$ cat src/rtl/ram_req_ctrl_if.sv
// Request, response and RAM-port signals of the RAM request controller.
// The slave modport is the controller's view of the bus. The master modport is
// the view of whatever drives requests, consumes responses and models the RAM.
interface ram_req_ctrl_if #(
  parameter int ADDR_WIDTH = 4,
  parameter int DATA_WIDTH = 8
);
  logic                  req_valid;
  logic                  req_ready;
  logic                  req_wr;
  logic [ADDR_WIDTH-1:0] req_addr;
  logic [DATA_WIDTH-1:0] req_wdata;

  logic                  rsp_valid;
  logic                  rsp_ready;
  logic [DATA_WIDTH-1:0] rsp_data;
  logic [ADDR_WIDTH-1:0] rsp_addr;

  logic                  wr_enb;
  logic [ADDR_WIDTH-1:0] wr_addr;
  logic [DATA_WIDTH-1:0] wr_data;
  logic                  rd_enb;
  logic [ADDR_WIDTH-1:0] rd_addr;
  logic [DATA_WIDTH-1:0] rd_data;

  modport slave (
    input  req_valid, req_wr, req_addr, req_wdata, rsp_ready, rd_data,
    output req_ready, rsp_valid, rsp_data, rsp_addr,
           wr_enb, wr_addr, wr_data, rd_enb, rd_addr
  );

  modport master (
    output req_valid, req_wr, req_addr, req_wdata, rsp_ready, rd_data,
    input  req_ready, rsp_valid, rsp_data, rsp_addr,
           wr_enb, wr_addr, wr_data, rd_enb, rd_addr
  );
endinterface

$ cat src/rtl/ram_req_ctrl.sv
// Request-side front end for a RAM with separate write and read ports and a
// fixed 1-cycle read latency. Commands go out one per cycle, in order. Read
// data returns through a small response FIFO. Credits reserve a FIFO slot for
// every read still in flight, so rd_data never needs to be dropped.
module ram_req_ctrl #(
  parameter int ADDR_WIDTH = 4,
  parameter int DATA_WIDTH = 8,
  parameter int RSP_DEPTH  = 4
) (
  input  logic           clk,
  input  logic           rst,
  ram_req_ctrl_if.slave  bus
);

  localparam int PTR_W = (RSP_DEPTH > 1) ? $clog2(RSP_DEPTH) : 1;
  // Wide enough to hold FIFO count plus the two in-flight read bits.
  localparam int CNT_W = $clog2(RSP_DEPTH + 3) + 1;

  // Issue stage: registered RAM-side outputs.
  logic                  r_wr_enb;
  logic [ADDR_WIDTH-1:0] r_wr_addr;
  logic [DATA_WIDTH-1:0] r_wr_data;
  logic                  r_rd_enb;
  logic [ADDR_WIDTH-1:0] r_rd_addr;

  // RAM stage: a read the RAM is servicing this cycle.
  logic                  r_rd_pend;
  logic [ADDR_WIDTH-1:0] r_pend_addr;

  // Response FIFO.
  logic [DATA_WIDTH-1:0] r_fifo_data [RSP_DEPTH];
  logic [ADDR_WIDTH-1:0] r_fifo_addr [RSP_DEPTH];
  logic [PTR_W-1:0]      r_wptr;
  logic [PTR_W-1:0]      r_rptr;
  logic [CNT_W-1:0]      r_count;

  logic [CNT_W-1:0]      w_used;
  logic                  w_req_ready;
  logic                  w_accept;
  logic                  w_push;
  logic                  w_pop;
  logic                  w_rsp_valid;

  function automatic logic [PTR_W-1:0] f_next_ptr(input logic [PTR_W-1:0] p);
    if (p == PTR_W'(RSP_DEPTH - 1)) return '0;
    return p + PTR_W'(1);
  endfunction

  // A slot counts as used from acceptance until its response is popped.
  assign w_used      = CNT_W'(r_rd_enb) + CNT_W'(r_rd_pend) + r_count;
  assign w_req_ready = !rst && (w_used < CNT_W'(RSP_DEPTH));
  assign w_accept    = bus.req_valid && w_req_ready;
  assign w_rsp_valid = (r_count != '0);
  assign w_push      = r_rd_pend;
  assign w_pop       = w_rsp_valid && bus.rsp_ready;

  assign bus.req_ready = w_req_ready;
  assign bus.rsp_valid = w_rsp_valid;
  // Head outputs read as zero while the FIFO is empty.
  assign bus.rsp_data  = w_rsp_valid ? r_fifo_data[r_rptr] : '0;
  assign bus.rsp_addr  = w_rsp_valid ? r_fifo_addr[r_rptr] : '0;

  assign bus.wr_enb  = r_wr_enb;
  assign bus.wr_addr = r_wr_addr;
  assign bus.wr_data = r_wr_data;
  assign bus.rd_enb  = r_rd_enb;
  assign bus.rd_addr = r_rd_addr;

  // Issue stage: turn an accepted command into one RAM write or read strobe.
  always_ff @(posedge clk) begin
    if (rst) begin
      r_wr_enb  <= 1'b0;
      r_wr_addr <= '0;
      r_wr_data <= '0;
      r_rd_enb  <= 1'b0;
      r_rd_addr <= '0;
    end else begin
      r_wr_enb <= w_accept && bus.req_wr;
      r_rd_enb <= w_accept && !bus.req_wr;
      if (w_accept && bus.req_wr) begin
        r_wr_addr <= bus.req_addr;
        r_wr_data <= bus.req_wdata;
      end
      if (w_accept && !bus.req_wr) begin
        r_rd_addr <= bus.req_addr;
      end
    end
  end

  // RAM stage: remember which read the RAM answers on rd_data next cycle.
  always_ff @(posedge clk) begin
    if (rst) begin
      r_rd_pend   <= 1'b0;
      r_pend_addr <= '0;
    end else begin
      r_rd_pend   <= r_rd_enb;
      r_pend_addr <= r_rd_addr;
    end
  end

  // FIFO storage: capture read data with its address. No reset is needed
  // because only entries below the count are ever visible.
  always_ff @(posedge clk) begin
    if (w_push) begin
      r_fifo_data[r_wptr] <= bus.rd_data;
      r_fifo_addr[r_wptr] <= r_pend_addr;
    end
  end

  // FIFO pointers and occupancy. A push and a pop on the same edge leave the
  // count unchanged.
  always_ff @(posedge clk) begin
    if (rst) begin
      r_wptr  <= '0;
      r_rptr  <= '0;
      r_count <= '0;
    end else begin
      if (w_push) r_wptr <= f_next_ptr(r_wptr);
      if (w_pop)  r_rptr <= f_next_ptr(r_rptr);
      case ({w_push, w_pop})
        2'b10:   r_count <= r_count + CNT_W'(1);
        2'b01:   r_count <= r_count - CNT_W'(1);
        default: r_count <= r_count;
      endcase
    end
  end

endmodule

$ cat src/flat_wrapper.sv
// flat-port wrapper written by rule: the top's interface ports become plain ports
module ram_req_ctrl_flat 
#(
  parameter int ADDR_WIDTH = 4,
  parameter int DATA_WIDTH = 8,
  parameter int RSP_DEPTH  = 4
)
  (clk, rst, bus_req_valid, bus_req_wr, bus_req_addr, bus_req_wdata, bus_rsp_ready, bus_rd_data, bus_req_ready, bus_rsp_valid, bus_rsp_data, bus_rsp_addr, bus_wr_enb, bus_wr_addr, bus_wr_data, bus_rd_enb, bus_rd_addr);
  ram_req_ctrl_if #(.ADDR_WIDTH(ADDR_WIDTH), .DATA_WIDTH(DATA_WIDTH)) bus_i ();
  input  logic clk;
  input  logic rst;
  input wire logic [$bits(bus_i.req_valid)-1:0] bus_req_valid;
  input wire logic [$bits(bus_i.req_wr)-1:0] bus_req_wr;
  input wire logic [$bits(bus_i.req_addr)-1:0] bus_req_addr;
  input wire logic [$bits(bus_i.req_wdata)-1:0] bus_req_wdata;
  input wire logic [$bits(bus_i.rsp_ready)-1:0] bus_rsp_ready;
  input wire logic [$bits(bus_i.rd_data)-1:0] bus_rd_data;
  output wire logic [$bits(bus_i.req_ready)-1:0] bus_req_ready;
  output wire logic [$bits(bus_i.rsp_valid)-1:0] bus_rsp_valid;
  output wire logic [$bits(bus_i.rsp_data)-1:0] bus_rsp_data;
  output wire logic [$bits(bus_i.rsp_addr)-1:0] bus_rsp_addr;
  output wire logic [$bits(bus_i.wr_enb)-1:0] bus_wr_enb;
  output wire logic [$bits(bus_i.wr_addr)-1:0] bus_wr_addr;
  output wire logic [$bits(bus_i.wr_data)-1:0] bus_wr_data;
  output wire logic [$bits(bus_i.rd_enb)-1:0] bus_rd_enb;
  output wire logic [$bits(bus_i.rd_addr)-1:0] bus_rd_addr;
  assign bus_i.req_valid = bus_req_valid;
  assign bus_i.req_wr = bus_req_wr;
  assign bus_i.req_addr = bus_req_addr;
  assign bus_i.req_wdata = bus_req_wdata;
  assign bus_i.rsp_ready = bus_rsp_ready;
  assign bus_i.rd_data = bus_rd_data;
  assign bus_req_ready = bus_i.req_ready;
  assign bus_rsp_valid = bus_i.rsp_valid;
  assign bus_rsp_data = bus_i.rsp_data;
  assign bus_rsp_addr = bus_i.rsp_addr;
  assign bus_wr_enb = bus_i.wr_enb;
  assign bus_wr_addr = bus_i.wr_addr;
  assign bus_wr_data = bus_i.wr_data;
  assign bus_rd_enb = bus_i.rd_enb;
  assign bus_rd_addr = bus_i.rd_addr;
  ram_req_ctrl #(.ADDR_WIDTH(ADDR_WIDTH), .DATA_WIDTH(DATA_WIDTH), .RSP_DEPTH(RSP_DEPTH)) u_core (.clk(clk), .rst(rst), .bus(bus_i));
endmodule
$ cat config.mk
export PLATFORM = asap7
export DESIGN_NAME = ram_req_ctrl_flat
export DESIGN_NICKNAME = d
export VERILOG_FILES = /design/src/rtl/ram_req_ctrl_if.sv /design/src/rtl/ram_req_ctrl.sv /design/src/flat_wrapper.sv
export SDC_FILE = /design/constraint.sdc
export NUM_CORES = 1
export LEC_CHECK = 0
export ABC_AREA = 1
export BUFFER_PORTS_ARGS = -buffer_cell BUFx4_ASAP7_75t_R
export CELL_PAD_IN_SITES_DETAIL_PLACEMENT = 0
export CELL_PAD_IN_SITES_GLOBAL_PLACEMENT = 1
export CORE_MARGIN = 1
export CORE_UTILIZATION = 43
export CORNER = TC
export CTS_BUF_LIST = BUFx8_ASAP7_75t_R
export CTS_CLUSTER_SIZE = 12
export DETAILED_ROUTE_END_ITERATION = 8
export PLACE_DENSITY_LB_ADDON = 0.1
export SLEW_MARGIN = 0
export SYNTH_ARGS = -nofsm -noshare
export SYNTH_HDL_FRONTEND = slang
export SYNTH_SLANG_ARGS = --single-unit
export TNS_END_PERCENT = 100
$ cat constraint.sdc
# times in ps, capacitances in fF
create_clock -name clk -period 250 [get_ports clk]
set_input_delay 25 -clock clk [delete_from_list [all_inputs] [get_ports clk]]
set_output_delay 25 -clock clk [all_outputs]
set_load 2 [all_outputs]
$ cat asap7_excerpts/config.mk
# Excerpt of asap7/config.mk
# A value set with ?= is a default, which the design's own settings replace.
export DONT_USE_CELLS          = *x1p*_ASAP7* *xp*_ASAP7*
export DONT_USE_CELLS          += SDF* ICG*
export IO_PLACER_H             ?= M4
export IO_PLACER_V             ?= M5
export MIN_ROUTING_LAYER       ?= M2
export MIN_CLK_ROUTING_LAYER   ?= M4
export MAX_ROUTING_LAYER       ?= M7
$ cat asap7_excerpts/tech.lef
# Excerpt of asap7/lef/asap7_tech_1x_201209.lef
LAYER M1
  TYPE ROUTING ;
  DIRECTION VERTICAL ;
  PITCH 0.036 ;
  WIDTH 0.018 ;
END M1
LAYER M2
  TYPE ROUTING ;
  DIRECTION HORIZONTAL ;
  WIDTH 0.018 ;
  PITCH 0.045 0.036 ;
END M2
LAYER M3
  TYPE ROUTING ;
  DIRECTION VERTICAL ;
  PITCH 0.036 ;
  WIDTH 0.018 ;
END M3
LAYER M4
  TYPE ROUTING ;
  DIRECTION HORIZONTAL ;
  PITCH 0.048 ;
  WIDTH 0.024 ;
END M4
LAYER M5
  TYPE ROUTING ;
  DIRECTION VERTICAL ;
  PITCH 0.048 ;
  WIDTH 0.024 ;
END M5
LAYER M6
  TYPE ROUTING ;
  DIRECTION HORIZONTAL ;
  PITCH 0.064 ;
  WIDTH 0.032 ;
END M6
LAYER M7
  TYPE ROUTING ;
  DIRECTION VERTICAL ;
  PITCH 0.064 ;
  WIDTH 0.032 ;
  TYPE ROUTING ;
  DIRECTION VERTICAL ;
END M7
# Excerpt of asap7/lef/asap7sc7p5t_28_R_1x_220121a.lef
SITE asap7sc7p5t
  CLASS CORE ;
  SIZE 0.054 BY 0.270 ;
END asap7sc7p5t
$ cat asap7_excerpts/setRC.tcl
# Excerpt of asap7/setRC.tcl
# Resistance in kohm and capacitance in fF, per um of wire. Final timing uses extracted values instead.
set_layer_rc -layer M2 -resistance 4.62311E-02 -capacitance 1.84542E-01
set_layer_rc -layer M3 -resistance 3.63251E-02 -capacitance 1.53955E-01
set_layer_rc -layer M4 -resistance 2.03083E-02 -capacitance 1.89434E-01
set_layer_rc -layer M5 -resistance 1.93005E-02 -capacitance 1.71593E-01
set_layer_rc -layer M6 -resistance 1.18619E-02 -capacitance 1.76146E-01
set_layer_rc -layer M7 -resistance 1.25311E-02 -capacitance 1.47030E-01
set_wire_rc -signal -resistance 3.23151E-02 -capacitance 1.73323E-01
set_wire_rc -clock -resistance 5.13971E-02 -capacitance 1.44549E-01
$ cat asap7_excerpts/cells.lib
/* Parts of the Liberty data used for synthesis and timing (excerpt, values as in the source). It
   holds, for a selection of cell families, the type with the most total area after synthesis (run
   1). It also covers part of the worst setup path after synthesis (run 1). Some of that path's arcs
   have their delay table, with only the index points near the path's slews and loads. Of an arc's
   conditions, only those that set its delay on the path are kept. The other tables are samples, cut
   to their first index points. Units and nominal conditions, the same in each file, are given once.
   Other cells, attributes and tables are omitted. */
/* asap7/lib/NLDM/asap7sc7p5t_AO_RVT_TT_nldm_211120.lib.gz */
library (asap7sc7p5t_AO_RVT_TT_nldm_211120) {
  delay_model : table_lookup;
  capacitive_load_unit (1,ff);
  leakage_power_unit : "1pW";
  time_unit : "1ps";
  voltage_unit : "1V";
  nom_temperature : 25;
  nom_voltage : 0.7;
  operating_conditions (PVT_0P7V_25C) {
    process : 1;
    temperature : 25;
    voltage : 0.7;
  }
  lu_table_template (delay_template_7x7_x1) {
    variable_1 : input_net_transition;
    variable_2 : total_output_net_capacitance;
  }
  cell (AO21x1_ASAP7_75t_R) {
    area : 0.08748;
    leakage_power () {
      value : 121.333;
    }
    pin (Y) {
      direction : output;
      function : "(A1 * A2) + (B)";
      timing () {
        related_pin : "A2";
        timing_sense : positive_unate;
        timing_type : combinational;
        cell_rise (delay_template_7x7_x1) {
          index_1 ("10, 20, 40");
          index_2 ("0.72, 1.44");
          values ( \
            "18.3292, 21.6238", \
            "21.2231, 24.5057", \
            "25.2341, 28.6033" \
          );
        }
      }
    }
    pin (A1) {
      direction : input;
      capacitance : 0.556025;
    }
    pin (A2) {
      direction : input;
      capacitance : 0.57002;
    }
    pin (B) {
      direction : input;
      capacitance : 0.570737;
    }
  }
}
/* asap7/lib/NLDM/asap7sc7p5t_SEQ_RVT_TT_nldm_220123.lib */
library (asap7sc7p5t_SEQ_RVT_TT_nldm_220123) {
  lu_table_template (delay_template_7x7) {
    variable_1 : input_net_transition;
    variable_2 : total_output_net_capacitance;
  }
  power_lut_template (passive_power_template_7x1) {
    variable_1 : input_transition_time;
  }
  cell (DFFHQNx1_ASAP7_75t_R) {
    area : 0.2916;
    leakage_power () {
      value : 229.737;
    }
    pin (QN) {
      direction : output;
      function : "IQN";
      timing () {
        related_pin : "CLK";
        timing_sense : non_unate;
        timing_type : rising_edge;
        cell_rise (delay_template_7x7) {
          index_1 ("5, 10, 20");
          index_2 ("1.44, 2.88, 5.76, 11.52");
          values ( \
            "51.7585, 59.6949, 73.0025, 96.6372", \
            "53.4897, 61.4278, 74.7336, 98.3684", \
            "56.7494, 64.6866, 77.9935, 101.628" \
          );
        }
      }
    }
    pin (CLK) {
      direction : input;
      capacitance : 0.474736;
      internal_power () {
        when : "(!D * !QN)";
        fall_power (passive_power_template_7x1) {
          index_1 ("5, 10");
          values ( \
            "0.573837, 0.570405" \
          );
        }
      }
    }
    pin (D) {
      direction : input;
      capacitance : 0.558822;
    }
    ff (IQN,IQNN) {
      clocked_on : "CLK";
      next_state : "!D";
    }
  }
}
/* asap7/lib/NLDM/asap7sc7p5t_SIMPLE_RVT_TT_nldm_211120.lib.gz */
library (asap7sc7p5t_SIMPLE_RVT_TT_nldm_211120) {
  lu_table_template (delay_template_7x7_x1) {
    variable_1 : input_net_transition;
    variable_2 : total_output_net_capacitance;
  }
  cell (AND2x2_ASAP7_75t_R) {
    area : 0.08748;
    pin (Y) {
      direction : output;
      function : "(A * B)";
      timing () {
        related_pin : "B";
        timing_sense : positive_unate;
        timing_type : combinational;
        cell_rise (delay_template_7x7_x1) {
          index_1 ("40, 80");
          index_2 ("1.44, 2.88, 5.76");
          values ( \
            "29.1856, 32.8519, 39.2134", \
            "35.9253, 39.6315, 46.0417" \
          );
        }
      }
    }
    pin (A) {
      direction : input;
      capacitance : 0.483326;
    }
    pin (B) {
      direction : input;
      capacitance : 0.526322;
    }
  }
  cell (FAx1_ASAP7_75t_R) {
    area : 0.20412;
    pin (CON) {
      direction : output;
      function : "(!A * !B) + (!A * !CI) + (!B * !CI)";
      timing () {
        related_pin : "CI";
        timing_sense : negative_unate;
        timing_type : combinational;
        when : "(!A * B)";
        cell_rise (delay_template_7x7_x1) {
          index_1 ("20, 40, 80");
          index_2 ("1.44, 2.88");
          values ( \
            "28.9828, 40.3977", \
            "35.5839, 47.0042", \
            "46.6601, 60.2238" \
          );
        }
      }
    }
    pin (SN) {
      direction : output;
      function : "(A * B * !CI) + (A * !B * CI) + (!A * B * CI) + (!A * !B * !CI)";
    }
    pin (A) {
      direction : input;
      capacitance : 1.82696;
    }
    pin (B) {
      direction : input;
      capacitance : 1.99671;
    }
    pin (CI) {
      direction : input;
      capacitance : 1.49446;
    }
  }
  cell (NAND2x1_ASAP7_75t_R) {
    area : 0.08748;
    pin (Y) {
      direction : output;
      function : "(!A) + (!B)";
      timing () {
        related_pin : "B";
        timing_sense : negative_unate;
        timing_type : combinational;
        cell_fall (delay_template_7x7_x1) {
          index_1 ("10, 20, 40");
          index_2 ("0.72, 1.44, 2.88");
          values ( \
            "8.14373, 10.2745, 14.4145", \
            "10.2158, 13.1088, 17.7457", \
            "12.9037, 16.8992, 23.1671" \
          );
        }
      }
    }
    pin (A) {
      direction : input;
      capacitance : 0.990183;
    }
    pin (B) {
      direction : input;
      capacitance : 0.990331;
    }
  }
  cell (NOR2x1_ASAP7_75t_R) {
    area : 0.08748;
    leakage_power () {
      value : 82.0628;
    }
    pin (Y) {
      direction : output;
      function : "(!A * !B)";
    }
    pin (A) {
      direction : input;
      capacitance : 1.00136;
    }
    pin (B) {
      direction : input;
      capacitance : 1.01718;
    }
  }
}
; ---- Use of the excerpt's cells after synthesis (run 1)
[synth_cell_usage]
columns = cell, n, area_um2
row1 = DFFHQNx1, 81, 23.620
row2 = AO21x1, 86, 7.523
row3 = NOR2x1, 49, 4.287
row4 = NAND2x1, 19, 1.662
row5 = FAx1, 1, 0.204
row6 = AND2x2, 2, 0.175
row7 = other types (19), 172, 17.277
row8 = all cells, 410, 54.748

; ---- Cell delays on the worst setup path before layout (run 1)
; OpenSTA, ideal clock, no wires.
[synth_launch]
path_kind = reg2reg
launch_clock_arrival_ps = 0.0
[synth_path_arcs]
columns = cell, pins, edge_in_out, in_slew_ps, fanout, output_load_fF, arc_delay_ps
row1 = DFFHQNx1, CLK to QN, rise to rise, 0.0, 6, 4.47, 65.3
row2 = AND2x2, B to Y, rise to rise, 50.2, 2, 1.10, 30.0
row3 = AO21x1, A2 to Y, rise to rise, 11.6, 1, 0.53, 17.9
row4 = BUFx2, A to Y, rise to rise, 9.5, 8, 6.46, 29.6
row5 = NOR2x1, B to Y, rise to fall, 31.9, 1, 1.49, 17.9
row6 = FAx1, CI to CON, fall to rise, 21.9, 2, 1.71, 31.7
row7 = AOI21x1, B to Y, rise to fall, 50.5, 2, 2.33, 23.0
row8 = OAI21x1, A1 to Y, fall to rise, 26.0, 1, 0.99, 17.6
row9 = NAND2x1, B to Y, rise to fall, 20.4, 1, 1.01, 11.5
row10 = NOR2x1, B to Y, fall to rise, 13.1, 1, 0.56, 9.8
[synth_path_end]
t_arrival_ps = 254.3
required_ps = 229.7
path_slack_ps = -24.5

==> metrics, run 1 <==
status=finished, violations left; violated checks=setup timing; routed vias/inst=6.30; Distinct cells, synth=25; Area contributors post-synth=DFFHQNx1 (43%), AO21x1 (14%), NOR2x1 (7.8%); Overall Global Routing Usage=7.22%; fillers=between 600 and 700; ant diodes=0; post-route ant nets=0; fin crit share=106%; Net Count, Synth=436; PortBufs=56; Mapped Area=around 55 µm²; normalized max-slew margin=69.1%; clock slew at reported path FFs=16 ps; Final Hold Viols=0; Die ar.=176 µm²; Area growth syn-to-layout=22.7%; vias in the first global route=3440; Die H=13.3 µm; sequential fraction of the synthesis area=43.1%; placed cells=541; FF-to-FF Start=u_core.r_count[0]$_SDFFE_PP0P_; FMAX=between 3 and 4 GHz; P per Cell Area=23000 mW/mm²; PnR worst setup slack=-14.8 ps; Tmin final=265 ps; hpwl dp=633 µm; CORE AREA=about 120 µm²; M4 WL=just under 80 µm; gr ovfl total=0; layout cell share with drive strength beyond 1=27.9%; WL M2=412 µm; Final Power=around 0.0015 W; VDD IR max=0.0145 V; Synthesis Warnings=1; GPL Wtd Cong=0.506; Least-Margin Pin Slew=just under 100 ps; leakage power total=about 64 nW; TNS Setup=-141 ps; Initial Util=44.0%; Num CTS Buffers=9; # DRC=0; M4 Use GR=under 10%; commonest cells after routing, fill and taps aside=AO21x1 (86), DFFHQNx1 (81), NOR2x1 (48); Yosys top cell area share=43.1%; DRT Pass-1 Iters=2; Setup crit end kind=output port; Mean Syn Cell Area=about 0.13 µm²; DIE WIDTH=13.3 µm; clk sinks=81; Arr. time, crit path=roughly 240 ps; number of max-cap violations=0; H-tree depth=3; Fin Clk Skew=2.67 ps; multi-input logic area=27.0 µm²; Worst R2R End=u_core.r_count[2]$_SDFFE_PP0P_; row cnt=41; M3 Use GR=13.5%; r2r worst-path depth=8; initial DRC count=36; hold crit path type=in -> reg; WL/cell=1.74 µm; Finished Layout Cells=570; commonest non-fill, non-tap cell in the layout=AO21x1; flop2flop setup slack=10 ps; Routed Wire Length=991 µm; FF+latch count, synth=approximately 80; setup violators final=13; global-route wire length before repair=1.62 mm; RSZ-0062 raised after global routing=yes; M3 WL=~460 µm; Setup crit start kind=flip-flop; CP max FO=6; # IOs=between 50 and 60; post-synth top area cell=DFFHQNx1; largest net degree at the start of global routing=25; Slew Viols, Final=0; crit path kind=reg -> out; data required time of the worst path=225 ps; Vias=3592; Critical Path End=bus_rsp_addr[1]; Net count, final=509; FF/Latch Area=roughly 24 µm²; Max Buffers Root-to-Sink=2; clk root buf=BUFx8; GR peak layer=M2; worst skew pair latency=54 ps; M2 GRT Util=16.0%; Cells after Synth=410; CTS tree=built
[worst min path at each step]
stage / endpoint / cells after the start / start
2_1_floorplan: u_core.r_fifo_data[0][0]$_DFFE_PP_ / 1 / bus_rd_data[0]
3_3_place_gp: u_core.r_pend_addr[2]$_SDFF_PP0_ / 1 / u_core.bus.rd_addr[2]$_SDFFE_PP0P_
3_5_place_dp: u_core.r_pend_addr[1]$_SDFF_PP0_ / 1 / u_core.bus.rd_addr[1]$_SDFFE_PP0P_
4_1_cts: u_core.r_fifo_data[0][3]$_DFFE_PP_ / 2 / bus_rd_data[3]
5_1_grt: u_core.r_fifo_data[2][0]$_DFFE_PP_ / 2 / bus_rd_data[0]
6_report: u_core.r_fifo_data[2][6]$_DFFE_PP_ / 2 / bus_rd_data[6]
[worst max-delay path, cell delays in order (launching register included)]
cell and delay [ps]:
DFFHQNx1 61, INVx2 18, BUFx6f 23, AO21x1 21, AO21x1 24, AOI21x1 15
BUFx4f 21
[kinds of logic after synthesis]
| kind of cell | Yosys count | synth area share, % |
|---|---|---|
| AOI/OAI and AO/OA | 156 | 28.2 |
| and+or+nand+nor | 105 | 20.3 |
| DFF | 81 | 43.1 |
| buffers and inverters | 66 | 7.70 |
| xor gates and xnor gates | 1 | 0.293 |
| adders and majority gates | 1 | 0.373 |
[flip-flops by register name (all words and copies together) (netlist names), 2 cells and up, named ones only]
register / flops
u_core.r_pend_addr: 4
u_core.r_rptr: 2
u_core.r_fifo_data: 32
u_core.r_count: 4
u_core.bus.wr_data: 8
u_core.r_wptr: 2
u_core.bus.rd_addr: 4
u_core.bus.wr_addr: 4
u_core.r_fifo_addr: 16
[metrics by stage]
step | instance area [µm²] | utilization (%) | setup slack [ps] | hold slack (ps)
finish | 67.2 | 54.0 | -14.8 | 3.13
global route | 67.2 | 54.0 | -25.2 | 0.00371
CTS | 66.5 | 53.5 | -16.8 | 0.647
detailed placement | 62.8 | 50.5 | 2.46 | 54.1
global placement | 62.8 | 50.5 | 6.60 | 54.4
floorplan | 54.9 | - | -11.0 | 33.2
[metal layers]
layer / up-vias / part of all wire, %
M7: - / 0
M4: 36 / 7.9
M6: 0 / 0
M2: 1906 / 42
M3: 152 / 46
M5: 0 / 4.2
M1: 1498 / -
[area by class of cell]
class	instances	area share [%]
multi-input combinational	263	40.2
sequential	81	35.2
timing repair buffer	92	14.6
clock buffer	15	3.91
tap	82	3.56
inverter	36	2.43
clock inverter	1	0.0868
[cell usage after synthesis]
cell type	number
AO21x1	86
DFFHQNx1	81
NOR2x1	49
AOI21x1	34
INVx1	34
BUFx2	23
OAI21x1	20
NAND2x1	19
NAND3x1	17
OA21x2	16
AND3x1	8
OR3x1	4
BUFx4f	3
AND2x2	2
BUFx3	2
INVx2	2
NOR3x1	2
AND2x4	1
BUFx12f	1
BUFx6f	1
FAx1	1
NAND3x2	1
NOR2x2	1
NOR3x2	1
XOR2x2	1
[report_power, final]
group | internal, W | switching (W) | leakage (nW)
clock | 0.000203 | 0.000131 | 3.63
combinational | 0.000350 | 0.000333 | 42.9
sequential | 0.000489 | 0.0000385 | 17.9
[repair_timing]
item / 4_1_cts / 5_1_grt
pin swaps: 4 / 5
endpoints found under the setup margin: 14 / 25
setup buffers: 4 / 4
gates resized for setup: 23 / 2
gates cloned: 2 / 0
hold endpoints to repair: 0 / 3
hold buffers: 0 / 3
Power figures use the tool's default switching activity.
==> inputs of run 2 (changes only) <==
--- a/config.mk
+++ b/config.mk
@@ -5,12 +5,10 @@
 export SDC_FILE = /design/constraint.sdc
 export NUM_CORES = 1
 export LEC_CHECK = 0
-export ABC_AREA = 1
 export BUFFER_PORTS_ARGS = -buffer_cell BUFx4_ASAP7_75t_R
 export CELL_PAD_IN_SITES_DETAIL_PLACEMENT = 0
 export CELL_PAD_IN_SITES_GLOBAL_PLACEMENT = 1
-export CORE_MARGIN = 1
-export CORE_UTILIZATION = 43
+export CORE_UTILIZATION = 42
 export CORNER = TC
 export CTS_BUF_LIST = BUFx8_ASAP7_75t_R
 export CTS_CLUSTER_SIZE = 12
==> metrics, run 2 <==
worst hold slack=between 2 and 3 ps; Sequential Power Share=38.3%; Finished Layout Cells=593; row cnt=41; Net count, final=532; sequential fraction of the synthesis area=44.5%; placed cells=562; async set-reset flop share out of synthesis=0%; Setup WS pre-CTS=-15.3 ps; leakage power total=74.5 nW; Worst path depth=9; data required time of the worst path=~230 ps; Yosys top cell area share=44.5%; Arr. time, crit path=roughly 270 ps; routed vias/inst=6.04; WL/cell=1.67 µm; sw power=about 0.00040 W; PortBufs=56; Max Buffers Root-to-Sink=2; fillers=684; FMAX=3.36 GHz; worst skew pair latency=54 ps; ys flop type=DFFHQNx1; crit-path cells=BUFx3 -> MAJx2 -> BUFx3 -> NOR2x1 -> BUFx3 -> NAND2x1 -> OA21x2 -> NOR2x1 -> BUFx4f; CTS tree=built; Area growth syn-to-layout=27.3%; Setup crit end kind=output port; FF+latch count, synth=81; status=finished, violations left; post-synth top area cell=DFFHQNx1; Die H=13.2 µm; post-route ant nets=0; commonest non-fill, non-tap cell in the layout=DFFHQNx1; Final Hold Viols=0; GPL Wtd Cong=~0.50; Distinct cells, synth=27; Mapped Area=53.0 µm²; CP max FO=2; critical path's top delay family=buffers and inverters; M3 WL=462 µm; Routed Wire Length=just under 1 mm; # IOs=57; Tmin final=298 ps; Net Count, Synth=about 450; clock slew at reported path FFs=between 15 and 20 ps; power share of the combinational group=between 40% and 50%; Initial Util=a little over two fifths; max reg flops=32; PnR worst setup slack=-47.5 ps; P per Cell Area=roughly 20000 mW/mm²; layout cell share with drive strength beyond 1=44.8%; hold crit path type=in -> reg; Overall Global Routing Usage=7.16%; RSZ-0062 raised after global routing=yes; Die ar.=175 µm²; most frequent cell after synthesis=DFFHQNx1; violated checks=setup timing; Internal Power=0.000946 W; H-tree depth=3; Mean Syn Cell Area=0.125 µm²; VDD IR max=0.0119 V; Cells after Synth=425; r2r worst-path depth=8; WL M2=roughly 430 µm; Num CTS Buffers=9; # DRC=0; clk root buf=BUFx8; Fin Clk Skew=2.98 ps; setup violators final=18; M4 WL=60 µm; Least-Margin Pin Slew=53.1 ps; sw frac=29.6%; initial DRC count=87; Hold Crit Depth=2; clk sinks=between 80 and 90; FF/Latch Area=23.6 µm²; Setup crit start kind=flip-flop; Vias=3584; most frequent cells after synthesis=DFFHQNx1 (81), INVx1 (66), NAND2x1 (53); ant diodes=0; clock power share=about a fifth; Worst Path Buf+Inv=4; multi-input logic area=24.8 µm²; number of max-cap violations=0; hpwl dp=611 µm; Top reg by flops=u_core.r_fifo_data; global-route wire length before repair=1.61 mm; DIE WIDTH=13.2 µm; DRT Pass-1 Iters=3; normalized max-slew margin=83.4%; gr ovfl total=0; crit-path max cell delay=55 ps; crit path kind=reg -> out; Synthesis Warnings=1; Slowest cell on crit path=DFFHQNx1; CORE AREA=124 µm²; vias in the first global route=3396; largest net degree at the start of global routing=25; most used cell, CP=BUFx3; fin crit share=119%; Area contributors post-synth=DFFHQNx1 (45%), NAND2x1 (8.7%), OA211x2 (8.4%); Slew Viols, Final=0; commonest cells after routing, fill and taps aside=DFFHQNx1 (80), INVx1 (65), NAND2x1 (51)
==> run 2: metal layers <==
metal / global-route usage (%) / part of all wire (%) / vias up
M6: 0 / 0 / 0
M2: 16.0 / 44 / 1897
M5: 3.01 / 3.3 / 0
M1: - / - / 1526
M4: 2.86 / 6.1 / 38
M7: 0 / 0 / -
M3: 13.5 / 47 / 123
==> run 2: area by class of cell <==
class / count / share of cell area [%]
well taps: 82 / 3.54
clock buffers: 9 / 2.33
inverters: 67 / 4.47
repair buffers: 97 / 17.2
multi-input cells: 250 / 36.7
clock inverters: 7 / 0.713
flip-flops and latches: 81 / 35.0
==> run 2: cells by family (layout without fill, tap and decap cells) <==
kind of cell	Yosys count	count (layout)	share of synthesized area (%)
AOI/OAI and AO/OA	107	107	21.1
xor gates and xnor gates	4	4	1.21
adders and majority gates	2	2	0.632
buffers and inverters	94	180	9.51
DFF	81	81	44.5
and+or+nand+nor	137	137	23.0
==> run 2: path summary, 6_finish.rpt <==
path                            slack, ps                                 end                                from
worst max-delay path                  -48                       bus_req_ready      u_core.r_count[0]$_SDFFE_PP0P_
worst min-delay path                    3  u_core.r_fifo_data[2][2]$_DFFE_PP_                      bus_rd_data[2]
worst max register to register        -13      u_core.r_count[2]$_SDFFE_PP0P_      u_core.r_count[2]$_SDFFE_PP0P_
worst min register to register         55    u_core.r_pend_addr[2]$_SDFF_PP0_  u_core.bus.rd_addr[2]$_SDFFE_PP0P_
==> run 2: repair_timing <==
item                       4_1_cts  5_1_grt
setup buffers                    7        1
cloned                           5        1
hold endpoints to repair         0        3
hold buffers                     0        1
resized for setup               49       10
setup endpoints to repair       31       33
pin swaps                       19       12
==> run 2: through the flow <==
stage / instance area [µm²] / total power, W / util, % / TNS, ps
CTS: 66.7 / 0.00135 / 53.9 / -372
global placement: 61.8 / 0.000985 / 50.0 / -74.8
finish: 67.5 / 0.00134 / 54.5 / -373
floorplan: 53.1 / 0.000848 / - / -92.3
global route: 67.5 / 0.00139 / 54.5 / -534
detailed placement: 61.8 / 0.000986 / 50.0 / -89.1
==> run 2: power by group through the flow <==
| stage | combinational (W) | sequential (W) | clock [W] |
|---|---|---|---|
| final | 0.000558 | 0.000515 | 0.000272 |
| after global routing | 0.000585 | 0.000518 | 0.000288 |
| after CTS | 0.000556 | 0.000515 | 0.000277 |
| after detailed placement | 0.000460 | 0.000526 | 0 |
| after global placement | 0.000459 | 0.000526 | 0 |
| after floorplan | 0.000319 | 0.000529 | 0 |
